`config.mk`:
```
export PLATFORM = asap7
export DESIGN_NAME = memory_access_stage
export DESIGN_NICKNAME = d
export VERILOG_FILES = /design/src/rtl/memory_access_stage.sv
export SDC_FILE = /design/constraint.sdc
export NUM_CORES = 1
export LEC_CHECK = 0
export CORE_UTILIZATION = 59
export CORNER = BC
export CTS_BUF_LIST = BUFx4_ASAP7_75t_R
export CTS_CLUSTER_DIAMETER = 20
export CTS_CLUSTER_SIZE = 28
export DETAILED_ROUTE_END_ITERATION = 16
export DONT_BUFFER_PORTS = 1
export PLACE_DENSITY = 0.84
export SLEW_MARGIN = 20
export SYNTH_ARGS = -nofsm -noshare
export SYNTH_HDL_FRONTEND = slang
export SYNTH_SLANG_ARGS = --single-unit
```
`constraint.sdc`:
```
# times in ps, capacitances in fF
create_clock -name clk -period 305 [get_ports clk]
set_clock_uncertainty 10 [all_clocks]
set_input_delay 0 -clock clk [delete_from_list [all_inputs] [get_ports clk]]
set_output_delay 0 -clock clk [all_outputs]
set_load 1 [all_outputs]
```
`src/rtl/memory_access_stage.sv`:
```
// MEM pipeline stage: runs load/store accesses over a req/ack data-memory
// handshake, steers byte lanes, extends load data and emits one write-back packet per instruction.
module memory_access_stage #(
  parameter int XLEN = 32,
  parameter int RAW  = 5
) (
  input  logic            clk,
  input  logic            reset,
  input  logic            ex_valid,
  output logic            ex_ready,
  input  logic [XLEN-1:0] alu_y,
  input  logic [XLEN-1:0] rdd2,
  input  logic [RAW-1:0]  rd,
  input  logic [2:0]      funct3,
  input  logic            mem_read,
  input  logic            mem_write,
  input  logic            reg_write,
  output logic            dm_req,
  output logic            dm_we,
  output logic [XLEN-1:0] dm_addr,
  output logic [XLEN-1:0] dm_wdata,
  output logic [3:0]      dm_be,
  input  logic            dm_ack,
  input  logic [XLEN-1:0] dm_rdata,
  output logic            wb_valid,
  output logic            wb_regwe,
  output logic [RAW-1:0]  wb_rd,
  output logic [XLEN-1:0] wb_data,
  output logic            mem_fault
);

  typedef enum logic [0:0] {ST_IDLE = 1'b0, ST_WAIT = 1'b1} state_t;

  function automatic logic access_fault(input logic [2:0] f3, input logic [1:0] off,
                                        input logic is_store);
    logic f;
    f = 1'b0;
    case (f3)
      3'd0:    f = 1'b0;
      3'd1:    f = off[0];
      3'd2:    f = (off != 2'b00);
      3'd4:    f = is_store;
      3'd5:    f = is_store | off[0];
      default: f = 1'b1;
    endcase
    return f;
  endfunction

  function automatic logic [3:0] store_be(input logic [2:0] f3, input logic [1:0] off);
    logic [3:0] be;
    be = 4'b0000;
    case (f3)
      3'd0:    be = 4'b0001 << off;
      3'd1:    be = off[1] ? 4'b1100 : 4'b0011;
      3'd2:    be = 4'b1111;
      default: be = 4'b0000;
    endcase
    return be;
  endfunction

  function automatic logic [XLEN-1:0] store_data(input logic [2:0] f3, input logic [XLEN-1:0] d);
    logic [XLEN-1:0] w;
    w = d;
    case (f3)
      3'd0:    w = {(XLEN/8){d[7:0]}};
      3'd1:    w = {(XLEN/16){d[15:0]}};
      default: w = d;
    endcase
    return w;
  endfunction

  function automatic logic [XLEN-1:0] load_extend(input logic [2:0] f3, input logic [1:0] off,
                                                  input logic [XLEN-1:0] w);
    logic [7:0]      b;
    logic [15:0]     h;
    logic [XLEN-1:0] r;
    b = w[{off, 3'b000} +: 8];
    h = off[1] ? w[31:16] : w[15:0];
    r = w;
    case (f3)
      3'd0:    r = {{(XLEN-8){b[7]}}, b};
      3'd1:    r = {{(XLEN-16){h[15]}}, h};
      3'd4:    r = {{(XLEN-8){1'b0}}, b};
      3'd5:    r = {{(XLEN-16){1'b0}}, h};
      default: r = w;
    endcase
    return r;
  endfunction

  state_t          state_r, state_s;
  logic            ex_ready_r, ex_ready_s;
  logic            dm_req_r, dm_req_s, dm_we_r, dm_we_s;
  logic [XLEN-1:0] dm_addr_r, dm_addr_s, dm_wdata_r, dm_wdata_s;
  logic [3:0]      dm_be_r, dm_be_s;
  logic            wb_valid_r, wb_valid_s, wb_regwe_r, wb_regwe_s;
  logic [RAW-1:0]  wb_rd_r, wb_rd_s;
  logic [XLEN-1:0] wb_data_r, wb_data_s;
  logic            mem_fault_r, mem_fault_s;
  logic [2:0]      pend_f3_r, pend_f3_s;
  logic [1:0]      pend_off_r, pend_off_s;
  logic            pend_load_r, pend_load_s, pend_regwe_r, pend_regwe_s;

  logic            is_mem_s, is_store_s, fault_s;
  logic [1:0]      off_s;

  // A set mem_read wins over mem_write, so a both-set op is treated as a load.
  assign is_mem_s   = mem_read | mem_write;
  assign is_store_s = mem_write & ~mem_read;
  assign off_s      = alu_y[1:0];
  assign fault_s    = access_fault(funct3, off_s, is_store_s);

  // Next-state and next-output decode for the IDLE/WAIT access FSM
  always_comb begin
    state_s      = state_r;
    dm_req_s     = dm_req_r;
    dm_we_s      = dm_we_r;
    dm_addr_s    = dm_addr_r;
    dm_wdata_s   = dm_wdata_r;
    dm_be_s      = dm_be_r;
    wb_valid_s   = 1'b0;
    mem_fault_s  = 1'b0;
    wb_regwe_s   = wb_regwe_r;
    wb_rd_s      = wb_rd_r;
    wb_data_s    = wb_data_r;
    pend_f3_s    = pend_f3_r;
    pend_off_s   = pend_off_r;
    pend_load_s  = pend_load_r;
    pend_regwe_s = pend_regwe_r;
    case (state_r)
      ST_IDLE: begin
        if (ex_valid) begin
          wb_rd_s = rd;
          if (!is_mem_s) begin
            wb_valid_s = 1'b1;
            wb_regwe_s = reg_write;
            wb_data_s  = alu_y;
          end else if (fault_s) begin
            wb_valid_s  = 1'b1;
            mem_fault_s = 1'b1;
            wb_regwe_s  = 1'b0;
            wb_data_s   = alu_y;
          end else begin
            dm_req_s     = 1'b1;
            dm_we_s      = is_store_s;
            dm_addr_s    = {alu_y[XLEN-1:2], 2'b00};
            dm_be_s      = is_store_s ? store_be(funct3, off_s) : 4'b1111;
            dm_wdata_s   = is_store_s ? store_data(funct3, rdd2) : {XLEN{1'b0}};
            pend_f3_s    = funct3;
            pend_off_s   = off_s;
            pend_load_s  = ~is_store_s;
            pend_regwe_s = reg_write;
            state_s      = ST_WAIT;
          end
        end else begin
          state_s = ST_IDLE;
        end
      end
      ST_WAIT: begin
        if (dm_ack) begin
          dm_req_s   = 1'b0;
          state_s    = ST_IDLE;
          wb_valid_s = 1'b1;
          wb_regwe_s = pend_load_r & pend_regwe_r;
          wb_data_s  = pend_load_r ? load_extend(pend_f3_r, pend_off_r, dm_rdata) : {XLEN{1'b0}};
        end else begin
          state_s = ST_WAIT;
        end
      end
      default: begin
        state_s  = ST_IDLE;
        dm_req_s = 1'b0;
      end
    endcase
    ex_ready_s = (state_s == ST_IDLE);
  end

  // State, pending-access and output registers
  always_ff @(posedge clk or posedge reset) begin
    if (reset) begin
      state_r      <= ST_IDLE;
      ex_ready_r   <= 1'b1;
      dm_req_r     <= 1'b0;
      dm_we_r      <= 1'b0;
      dm_addr_r    <= {XLEN{1'b0}};
      dm_wdata_r   <= {XLEN{1'b0}};
      dm_be_r      <= 4'b0000;
      wb_valid_r   <= 1'b0;
      wb_regwe_r   <= 1'b0;
      wb_rd_r      <= {RAW{1'b0}};
      wb_data_r    <= {XLEN{1'b0}};
      mem_fault_r  <= 1'b0;
      pend_f3_r    <= 3'd0;
      pend_off_r   <= 2'd0;
      pend_load_r  <= 1'b0;
      pend_regwe_r <= 1'b0;
    end else begin
      state_r      <= state_s;
      ex_ready_r   <= ex_ready_s;
      dm_req_r     <= dm_req_s;
      dm_we_r      <= dm_we_s;
      dm_addr_r    <= dm_addr_s;
      dm_wdata_r   <= dm_wdata_s;
      dm_be_r      <= dm_be_s;
      wb_valid_r   <= wb_valid_s;
      wb_regwe_r   <= wb_regwe_s;
      wb_rd_r      <= wb_rd_s;
      wb_data_r    <= wb_data_s;
      mem_fault_r  <= mem_fault_s;
      pend_f3_r    <= pend_f3_s;
      pend_off_r   <= pend_off_s;
      pend_load_r  <= pend_load_s;
      pend_regwe_r <= pend_regwe_s;
    end
  end

  assign ex_ready  = ex_ready_r;
  assign dm_req    = dm_req_r;
  assign dm_we     = dm_we_r;
  assign dm_addr   = dm_addr_r;
  assign dm_wdata  = dm_wdata_r;
  assign dm_be     = dm_be_r;
  assign wb_valid  = wb_valid_r;
  assign wb_regwe  = wb_regwe_r;
  assign wb_rd     = wb_rd_r;
  assign wb_data   = wb_data_r;
  assign mem_fault = mem_fault_r;

endmodule
```
==> impl_results.md, run 1 <==
* Via count at 9152
* Tot GR Track Use at 0.134
* Worst endpoint required time at 337 ps
* Max_slew headroom at 0.613
* Register area at 44.4 µm²
* Vias in the first global route at 7210
* DRC viols at 0
* Initial core utilization at 0.597
* Status: complete, but fails checks
* Synth top area share at 0.459
* Hold Crit Class: in -> reg
* Root Driver: BUFx4
* Syn Area/Cell at 0.140 µm²
* Async set-or-reset flop fraction in the synthesized netlist at 1.00
* Worst-skew pair later-pin latency at 56 ps
* Setup violations, final at 0
* Max-Cap Viols at 0
* Initial DRC count at 343
* Pwr dens at 15100 nW/µm²
* RSZ-0062 raised after global routing: false
* Clk sinks at 117
* Yosys reg bits at 117
* Final Max Tran Viols at 0
* Max Freq at 3.43 GHz
* Tmin final at 291 ps
* Worst-path maximum fanout at 57
* Failing checks: hold timing
* Slew @ Worst Pin at 124 ps
* Largest net degree at the start of global routing at 58
* Period utilisation layout at 0.955
* Share of layout cells above drive strength 1 at 0.492
* Row cnt at 47
* Type of destination of the critical path: flop
* Syn Inst Count at 691
* Clk pin slew, worst setup/hold paths at 16 ps
* Hold Buf Count CTS at 181
* # IOs at 222
* Layout area overhead at 38.2%
* Hold WS at -39.3 ps
* Routed vias/inst at 7.07
* WS Path Type: reg -> reg
* Most frequent cell after synthesis: INVx1
* IO buf count at 0
* Clock buffer depth at 2
* Total gr overflow at 0
* Yosys top cell by area: DFFASRHQNx1
* TritonRoute pass-1 iters at 4
* Pleak at 65.1 nW
* Cts repair resizes at 0
* Worst setup SP type: flop
* Unique masters post-synth at 37
* Dpl hpwl at 1.66 mm
* Primary FF master, synth: DFFASRHQNx1
* Final Hold Fails at 78
* Layout fillers at 617
* Die Ht at 14.8 µm
* Placement Cell Area at 101 µm²
* Die W at 14.8 µm
* Post-synth top cells: INVx1, DFFASRHQNx1, OA21x2, NAND2x1, AO21x1
* Drt wl/cell at 2.35 µm
* Synth area leaders: DFFASRHQNx1, INVx1, OA21x2, NAND2x1, AO22x1
* Postcts setup bufs at 0
* Core footprint at 162 µm²
* Mapped Area at 96.6 µm²
* Die area at 219 µm²
* Register area share after synthesis at 0.459
* CTS H-tree depth at 4
* N_diodes at 0
* Gpl congestion at 0.618
* Worst setup margin at 13.6 ps
* Placement Setup Slack at 72.3 ps
* Area of the multi-input gates at 41.3 µm²
* CTS Buf Count at 17
* Max IR drop VDD at 4.34 mV
* Layout net count at 1298
* CTS tree: built
* Critical path arrival at 323 ps
* Finished layout cell area at 134 µm²
* Routed Antenna Nets at 0
* Setup_tns at 0 ps
* Finished Core Util at 0.826
* Yosys warning count at 1
* First-pass GRT wire length at 3.65 mm
* Routed WL at 3.04 mm
[sequential cells by signal, summed over array words and instances, names as in the netlist, 2 cells and up]
register / flops
dm_wdata: 32
wb_data: 32
dm_addr: 30
wb_rd: 5
dm_be: 4
pend_f3_r: 3
pend_off_r: 2
[kinds of logic after synthesis]
group,count (synthesis),share of synthesized area
AO/OA/AOI/OAI,227,0.293
buffers and inverters,200,0.112
other,2,0.000906
flip-flops,117,0.459
AND/OR/NAND/NOR,145,0.135
[final timing paths]
kind                           start       endpoint  slack [ps]  depth (start not counted)
setup / recovery             state_r    dm_addr[28]          14                         10
hold / removal             alu_y[17]    dm_addr[17]         -39                          3
setup reg to reg             state_r    dm_addr[28]          14                         10
hold reg to reg               dm_req         dm_req          29                          1
max in group asynchronous      reset    dm_addr[31]         227                          7
min in group asynchronous      reset  pend_off_r[1]           1                          6
[report_power, final]
part / total [mW] / switching (mW) / internal (mW) / leakage, nW
sequential: 0.755 / 0.0859 / 0.669 / 13.7
clock: 0.401 / 0.231 / 0.170 / 2.01
combinational: 0.859 / 0.400 / 0.459 / 49.4
total: 2.01 / 0.717 / 1.30 / 65.1
[layout by cell type (no fill, tap or decap), drive strengths merged]
master,synthesis,layout
AOI221,1,1
AO221,22,22
INV,149,161
DFFASRHQN,117,117
OA22,9,9
OR3,17,17
OAI22,7,7
OA221,1,1
AOI21,3,3
BUF,51,431
AND4,17,17
OR2,12,12
NOR2,12,12
NAND2,52,52
OA21,55,55
OAI21,3,3
AO21,46,46
AO211,1,1
OR5,1,1
TIELO,1,2
AND3,2,2
AO32,9,9
TIEHI,1,117
AND2,32,32
OA31,1,1
AO31,9,9
AOI22,10,10
AOI211,7,7
AO22,33,33
OA211,10,10
[layer usage]
layer | vias to the layer above | GRT usage | wire length [µm] | part of all wire
M7 | - | 0 | 0 | 0
M6 | 0 | 0 | 0 | 0
M5 | 0 | 0.0492 | 199 | 0.066
M4 | 205 | 0.0768 | 504 | 0.17
M3 | 1045 | 0.278 | 1580 | 0.52
M2 | 4711 | 0.254 | 754 | 0.25
M1 | 3191 | - | - | -
[through the flow]
stage	power, mW	cells
global placement	1.30	861
detailed placement	1.31	861
finish	2.01	1294
floorplan	1.26	808
global route	2.06	1294
CTS	1.82	1074
[worst max-delay path, stage by stage (launching register included)]
cell and delay, ps:
DFFASRHQNx1 50, NAND2x1 11, OR2x2 20, BUFx2 15, AO21x2 37, BUFx6f 31
NAND2x1 22, OA21x2 19, BUFx2 13, BUFx2 12, BUFx2 12
[layout make-up]
| cell class | instances | area share |
|---|---|---|
| Clock buffer | 20 | 0.0153 |
| Timing Repair Buffer | 411 | 0.228 |
| Tie cell | 119 | 0.0390 |
| Sequential cell | 117 | 0.332 |
| Inverter | 149 | 0.0492 |
| Tap cell | 94 | 0.0205 |
| Clock inverter | 12 | 0.00590 |
| Multi-Input combinational cell | 372 | 0.310 |
(Power assumes the default switching activity.)
==> run 2: changes to the inputs <==
Settings changed: CELL_PAD_IN_SITES_DETAIL_PLACEMENT from default to 0, CELL_PAD_IN_SITES_GLOBAL_PLACEMENT from default to 1, CORE_MARGIN from default to 1, CORE_UTILIZATION 59 to 46.
==> impl_results.md, run 2 (synthesis results as in run 1) <==
* Status: complete, but fails checks
* Failing checks: hold timing
* Gpl congestion at 0.595
* Hold WS at -38.4 ps
* CTS H-tree depth at 4
* IO buf count at 0
* First-pass GRT wire length at 3.71 mm
* Core footprint at 206 µm²
* Pleak at 65.0 nW
* Row cnt at 53
* Via count at 8618
* Tot GR Track Use at 0.109
* Tmin final at 279 ps
* Die area at 272 µm²
* Hold Crit Class: in -> reg
* Max-Cap Viols at 0
* Cts repair resizes at 0
* Drt wl/cell at 2.11 µm
* Comb power frac at 0.422
* Sequential share of power at 0.373
* Slew @ Worst Pin at 235 ps
* Critical path arrival at 311 ps
* Most frequent cells in the layout: BUFx2, INVx1, DFFASRHQNx1, TIEHIx1, OA21x2
* Setup_tns at 0 ps
* Setup violations, final at 0
* Power, Total at 2.01 mW
* Max_slew headroom at 0.267
* Vias in the first global route at 7279
* Type of destination of the critical path: flop
* Max IR drop VDD at 4.97 mV
* Initial core utilization at 0.468
* Root Driver: BUFx4
* Final Max Tran Viols at 0
* M4 wire len at 390 µm
* Clk pin slew, worst setup/hold paths at 17 ps
* Worst-path maximum fanout at 79
* # IOs at 222
* Clock buffer depth at 2
* Switching power total at 0.715 mW
* Share of layout cells above drive strength 1 at 0.493
* Internal at 1.29 mW
* Finished Core Util at 0.650
* Worst endpoint required time at 337 ps
* Worst setup margin at 25.9 ps
* Total gr overflow at 0
* N_diodes at 0
* Postcts setup bufs at 0
* Max Freq at 3.58 GHz
* Largest net degree at the start of global routing at 80
* Initial DRC count at 238
* Routed WL at 2.76 mm
* Clock power share at 0.205
* Layout fillers at 1002
* Dpl hpwl at 1.76 mm
* CTS tree: built
* Routed Antenna Nets at 0
* M3 wire length at 1.40 mm
* Worst setup SP type: flop
* Layout area overhead at 38.8%
* Clk sinks at 117
* Pwr dens at 15000 nW/µm²
* Worst-skew pair later-pin latency at 54 ps
* Final Hold Fails at 77
* Placement Setup Slack at 70.7 ps
* Routed vias/inst at 6.58
* Layout net count at 1302
* Sw Share at 0.356
* Die Ht at 16.5 µm
* WS Path Type: reg -> reg
* Most common cell after layout, fill and taps aside: BUFx2
* Die W at 16.5 µm
* Period utilisation layout at 0.915
* M2 WL at 840 µm
* RSZ-0062 raised after global routing: false
* CTS Buf Count at 17
* TritonRoute pass-1 iters at 4
* DRC viols at 0
-- run 2: cell types whose count changed in the layout (fill, tap and decap cells not counted) --
cell,before,now
BUFx10,1,0
BUFx2,400,404
BUFx3,6,9
BUFx4,20,18
BUFx6f,4,2
INVx2,10,5
INVx3,3,5
INVx4,2,5
INVx5,0,2
-- run 2: repair_timing --
item / in CTS / in global routing
hold buffers: 184 / 220
hold endpoints to repair: 175 / 128
setup endpoints to repair: 0 / 0
-- run 2: metrics by stage --
step                std cells  hold slack (ps)  cell area, µm²
floorplan                 808            -13.1             102
global placement          874            -11.5             102
detailed placement        874            -11.6             102
CTS                      1090            -54.3             118
global route             1310            -41.5             134
finish                   1310            -38.4             134
-- run 2: worst max-delay path, cell delays in order (launching register included) --
cell	delay, ps
DFFASRHQNx1	46
NAND2x1	10
OR2x2	21
AO21x2	20
BUFx6f	24
NAND2x1	28
OA21x2	19
BUFx2	14
BUFx2	12
BUFx2	12
-- run 2: worst paths after layout --
path,startpoint,endpoint,slack [ps],depth (start not counted)
max,state_r,dm_addr[21],26,9
min,alu_y[12],dm_addr[12],-38,3
max reg2reg,state_r,dm_addr[21],26,9
min reg2reg,pend_load_r,pend_load_r,40,1
max in group asynchronous,reset,ex_ready,180,5
min in group asynchronous,reset,dm_wdata[14],0.7,6
-- run 2: power groups by stage --
stage,combinational [mW],clock (mW),sequential (mW)
2_1_floorplan,0.518,0,0.746
4_1_cts,0.683,0.413,0.748
3_5_place_dp,0.548,0,0.760
6_report,0.848,0.412,0.749
5_1_grt,0.885,0.430,0.754
3_3_place_gp,0.541,0,0.758
-- run 2: final cells by class --
type / count / area (µm²) / area share
sequential: 117 / 44.4 / 0.331
multi-input combinational: 372 / 41.3 / 0.308
timing repair buffer: 415 / 30.5 / 0.228
inverter: 149 / 6.59 / 0.0492
tie: 119 / 5.21 / 0.0388
tap: 106 / 3.09 / 0.0231
clock buffer: 18 / 1.84 / 0.0137
clock inverter: 14 / 1.09 / 0.00816
-- run 2: layer usage --
layer	up-vias	share of wire	GRT usage
M4	130	0.14	0.0627
M3	727	0.51	0.222
M6	0	0	0
M7	-	0	0
M1	3199	-	-
M2	4562	0.30	0.220
M5	0	0.045	0.0337
==> run 3: changes to the inputs <==
Settings changed: ABC_AREA from default to 1, CORE_MARGIN 1 to 3, PLACE_DENSITY 0.84 to 0.85.
==> impl_results.md, run 3 <==
* Status: complete, but fails checks
* Failing checks: hold timing
* Pleak at 70.0 nW
* Internal at 1.33 mW
* Clk sinks at 117
* Reg2Reg Setup Slack at 5 ps
* Worst hold start: dm_rdata[21]
* CP Buf/Inv Count at 6
* # IOs at 222
* Worst-skew pair later-pin latency at 55 ps
* Crit path largest cell delay at 51 ps
* Switching power total at 0.871 mW
* Yosys warning count at 1
* Cell mode on critical path: BUFx2
* Max Freq at 3.33 GHz
* CTS Buf Count at 17
* CP Cell Sequence: NAND2x2 > BUFx2 > INVx2 > NAND2x1 > NOR2x2 > BUFx24 > NOR2x1 > AO21x1 > BUFx2 > BUFx2 > BUFx2
* CTS H-tree depth at 4
* Routed WL at 3.26 mm
* Vias in the first global route at 7329
* Cts repair resizes at 0
* Simple-Gate Fraction of Synth Area at 0.186
* Drt wl/cell at 2.28 µm
* First-pass GRT wire length at 4.19 mm
* Layout area overhead at 39.9%
* Worst r2r dst: dm_addr[16]
* Synth top area share at 0.434
* Syn Area/Cell at 0.133 µm²
* Core footprint at 217 µm²
* Sequential share of power at 0.344
* Worst r2r src: state_r
* Row cnt at 54
* Tmin final at 300 ps
* Most frequent cells in the layout: BUFx2, INVx1, DFFASRHQNx1, TIEHIx1, NOR2x1
* Crit-path slowest cell: DFFASRHQNx1
* Worst endpoint required time at 337 ps
* Max-Cap Viols at 0
* Sw Share at 0.397
* Final Hold Fails at 94
* Total gr overflow at 0
* Largest net degree at the start of global routing at 109
* WHS Endpoint: wb_data[21]
* Delay-heaviest family, CP: buffers and inverters
* Most common cell after layout, fill and taps aside: BUFx2
* Post-synth top cells: INVx1, DFFASRHQNx1, NOR2x1, AOI21x1, AO21x1
* Most frequent cell after synthesis: INVx1
* Adder-cell share of the synthesized area at 0
* Mapped Area at 102 µm²
* Max IR drop VDD at 4.71 mV
* Yosys reg bits at 117
* Clock buffer depth at 2
* Initial core utilization at 0.472
* Root Driver: BUFx4
* Type of destination of the critical path: flop
* IO buf count at 0
* Layout net count at 1421
* Xor/xnor cell area share of the yosys netlist at 0
* Dpl hpwl at 2.16 mm
* Tot GR Track Use at 0.0778
* Worst-path maximum fanout at 108
* Setup violations, final at 0
* Syn Inst Count at 769
* Finished layout cell area at 143 µm²
* CTS tree: built
* Share of layout cells above drive strength 1 at 0.436
* TritonRoute pass-1 iters at 4
* Slew @ Worst Pin at 200 ps
* Via count at 9074
* DRC viols at 0
* Hold Buf Count CTS at 200
* FF-to-FF path depth at 11
* Comb power frac at 0.469
* Die W at 20.9 µm
* WS Path Type: reg -> reg
* Initial DRC count at 230
* Finished Core Util at 0.660
* Setup_tns at 0 ps
* Clk pin slew, worst setup/hold paths at 17 ps
* Unique masters post-synth at 27
* RSZ-0062 raised after global routing: false
* Yosys top cell by area: DFFASRHQNx1
* Worst Hold Depth at 4
* Worst setup SP type: flop
* Hold WS at -40.7 ps
* Gpl congestion at 0.544
* Synth area leaders: DFFASRHQNx1, NOR2x1, AOI21x1, INVx1, AO21x1
* Die area at 437 µm²
* Async set-or-reset flop fraction in the synthesized netlist at 1.00
* Register area share after synthesis at 0.434
* Post-synthesis compound-gate area fraction at 0.272
* Postcts setup bufs at 0
* N_diodes at 0
* Die Ht at 20.9 µm
* Crit. path cell count at 11
* Clock power share at 0.187
* Primary FF master, synth: DFFASRHQNx1
* Max_slew headroom at 0.375
* Largest family of logic cells by synthesized area: compound AO/OA/AOI/OAI gates
* Routed vias/inst at 6.34
* Final Max Tran Viols at 0
* Period utilisation layout at 0.983
* Routed Antenna Nets at 0
* Critical path arrival at 332 ps
* Pwr dens at 15400 nW/µm²
* Placement Cell Area at 108 µm²
* Hold Crit Class: in -> reg
==> run 3: changes by cell type in the layout (fill, tap and decap cells not counted), sizes merged, moves of 25 or more <==
cell	before	now
NOR2	12	98
AOI21	3	70
BUF	433	469
AO22	33	0
OAI21	3	36
OA21	55	28
OAI22	7	32
==> run 3: stage by stage <==
step	instances	worst slack, ps	power, mW
final	1431	5.06	2.20
after global routing	1431	3.42	2.27
after CTS	1191	34.7	2.00
after detailed placement	959	65.4	1.47
after global placement	959	68.7	1.46
after floorplan	886	87.5	1.40
==> run 3: worst reg2reg max path, stage by stage (launching register included) <==
cell and delay, ps:
DFFASRHQNx1 51, NAND2x2 13, BUFx2 23, INVx2 16
NAND2x1 18, NOR2x2 17, BUFx24 31, NOR2x1 57
AO21x1 15, BUFx2 13, BUFx2 12, BUFx2 12
==> run 3: layout make-up <==
cell class | instances | area (µm²)
multi-input cells | 454 | 46.8
fillers | 1076 | 73.7
well taps | 108 | 3.15
repair buffers | 451 | 33.6
clock inverters | 14 | 1.05
flip-flops and latches | 117 | 44.4
clock buffers | 18 | 1.84
tie cells | 119 | 5.21
inverters | 150 | 6.74
==> run 3: metal layers <==
metal  GRT usage  wire, µm
M2         0.137       948
M4        0.0666       543
M6             0         0
M7             0         0
M3         0.144      1560
M5        0.0390       215
==> run 3: worst max-delay path by stage <==
| stage | start | slack, ps | end |
|---|---|---|---|
| finish | state_r | 5 | dm_addr[16] |
| global route | state_r | 3 | dm_addr[16] |
| CTS | pend_off_r[1] | 35 | wb_data[9] |
| detailed placement | pend_off_r[0] | 65 | wb_data[30] |
| global placement | pend_off_r[0] | 69 | wb_data[19] |
| floorplan | state_r | 88 | dm_wdata[10] |
==> run 3: kinds of logic (layout without fill, tap and decap cells) <==
kind of cell | after synthesis | count (layout)
AOI/OAI and AO/OA | 243 | 243
and+or+nand+nor | 211 | 211
buffers and inverters | 196 | 633
DFF | 117 | 117
other | 2 | 119
==> run 3: power groups by stage <==
stage | clock network, mW | registers, mW | logic (mW)
floorplan | 0 | 0.746 | 0.654
global placement | 0 | 0.764 | 0.697
detailed placement | 0 | 0.765 | 0.701
CTS | 0.410 | 0.753 | 0.842
global route | 0.428 | 0.763 | 1.08
finish | 0.411 | 0.756 | 1.03
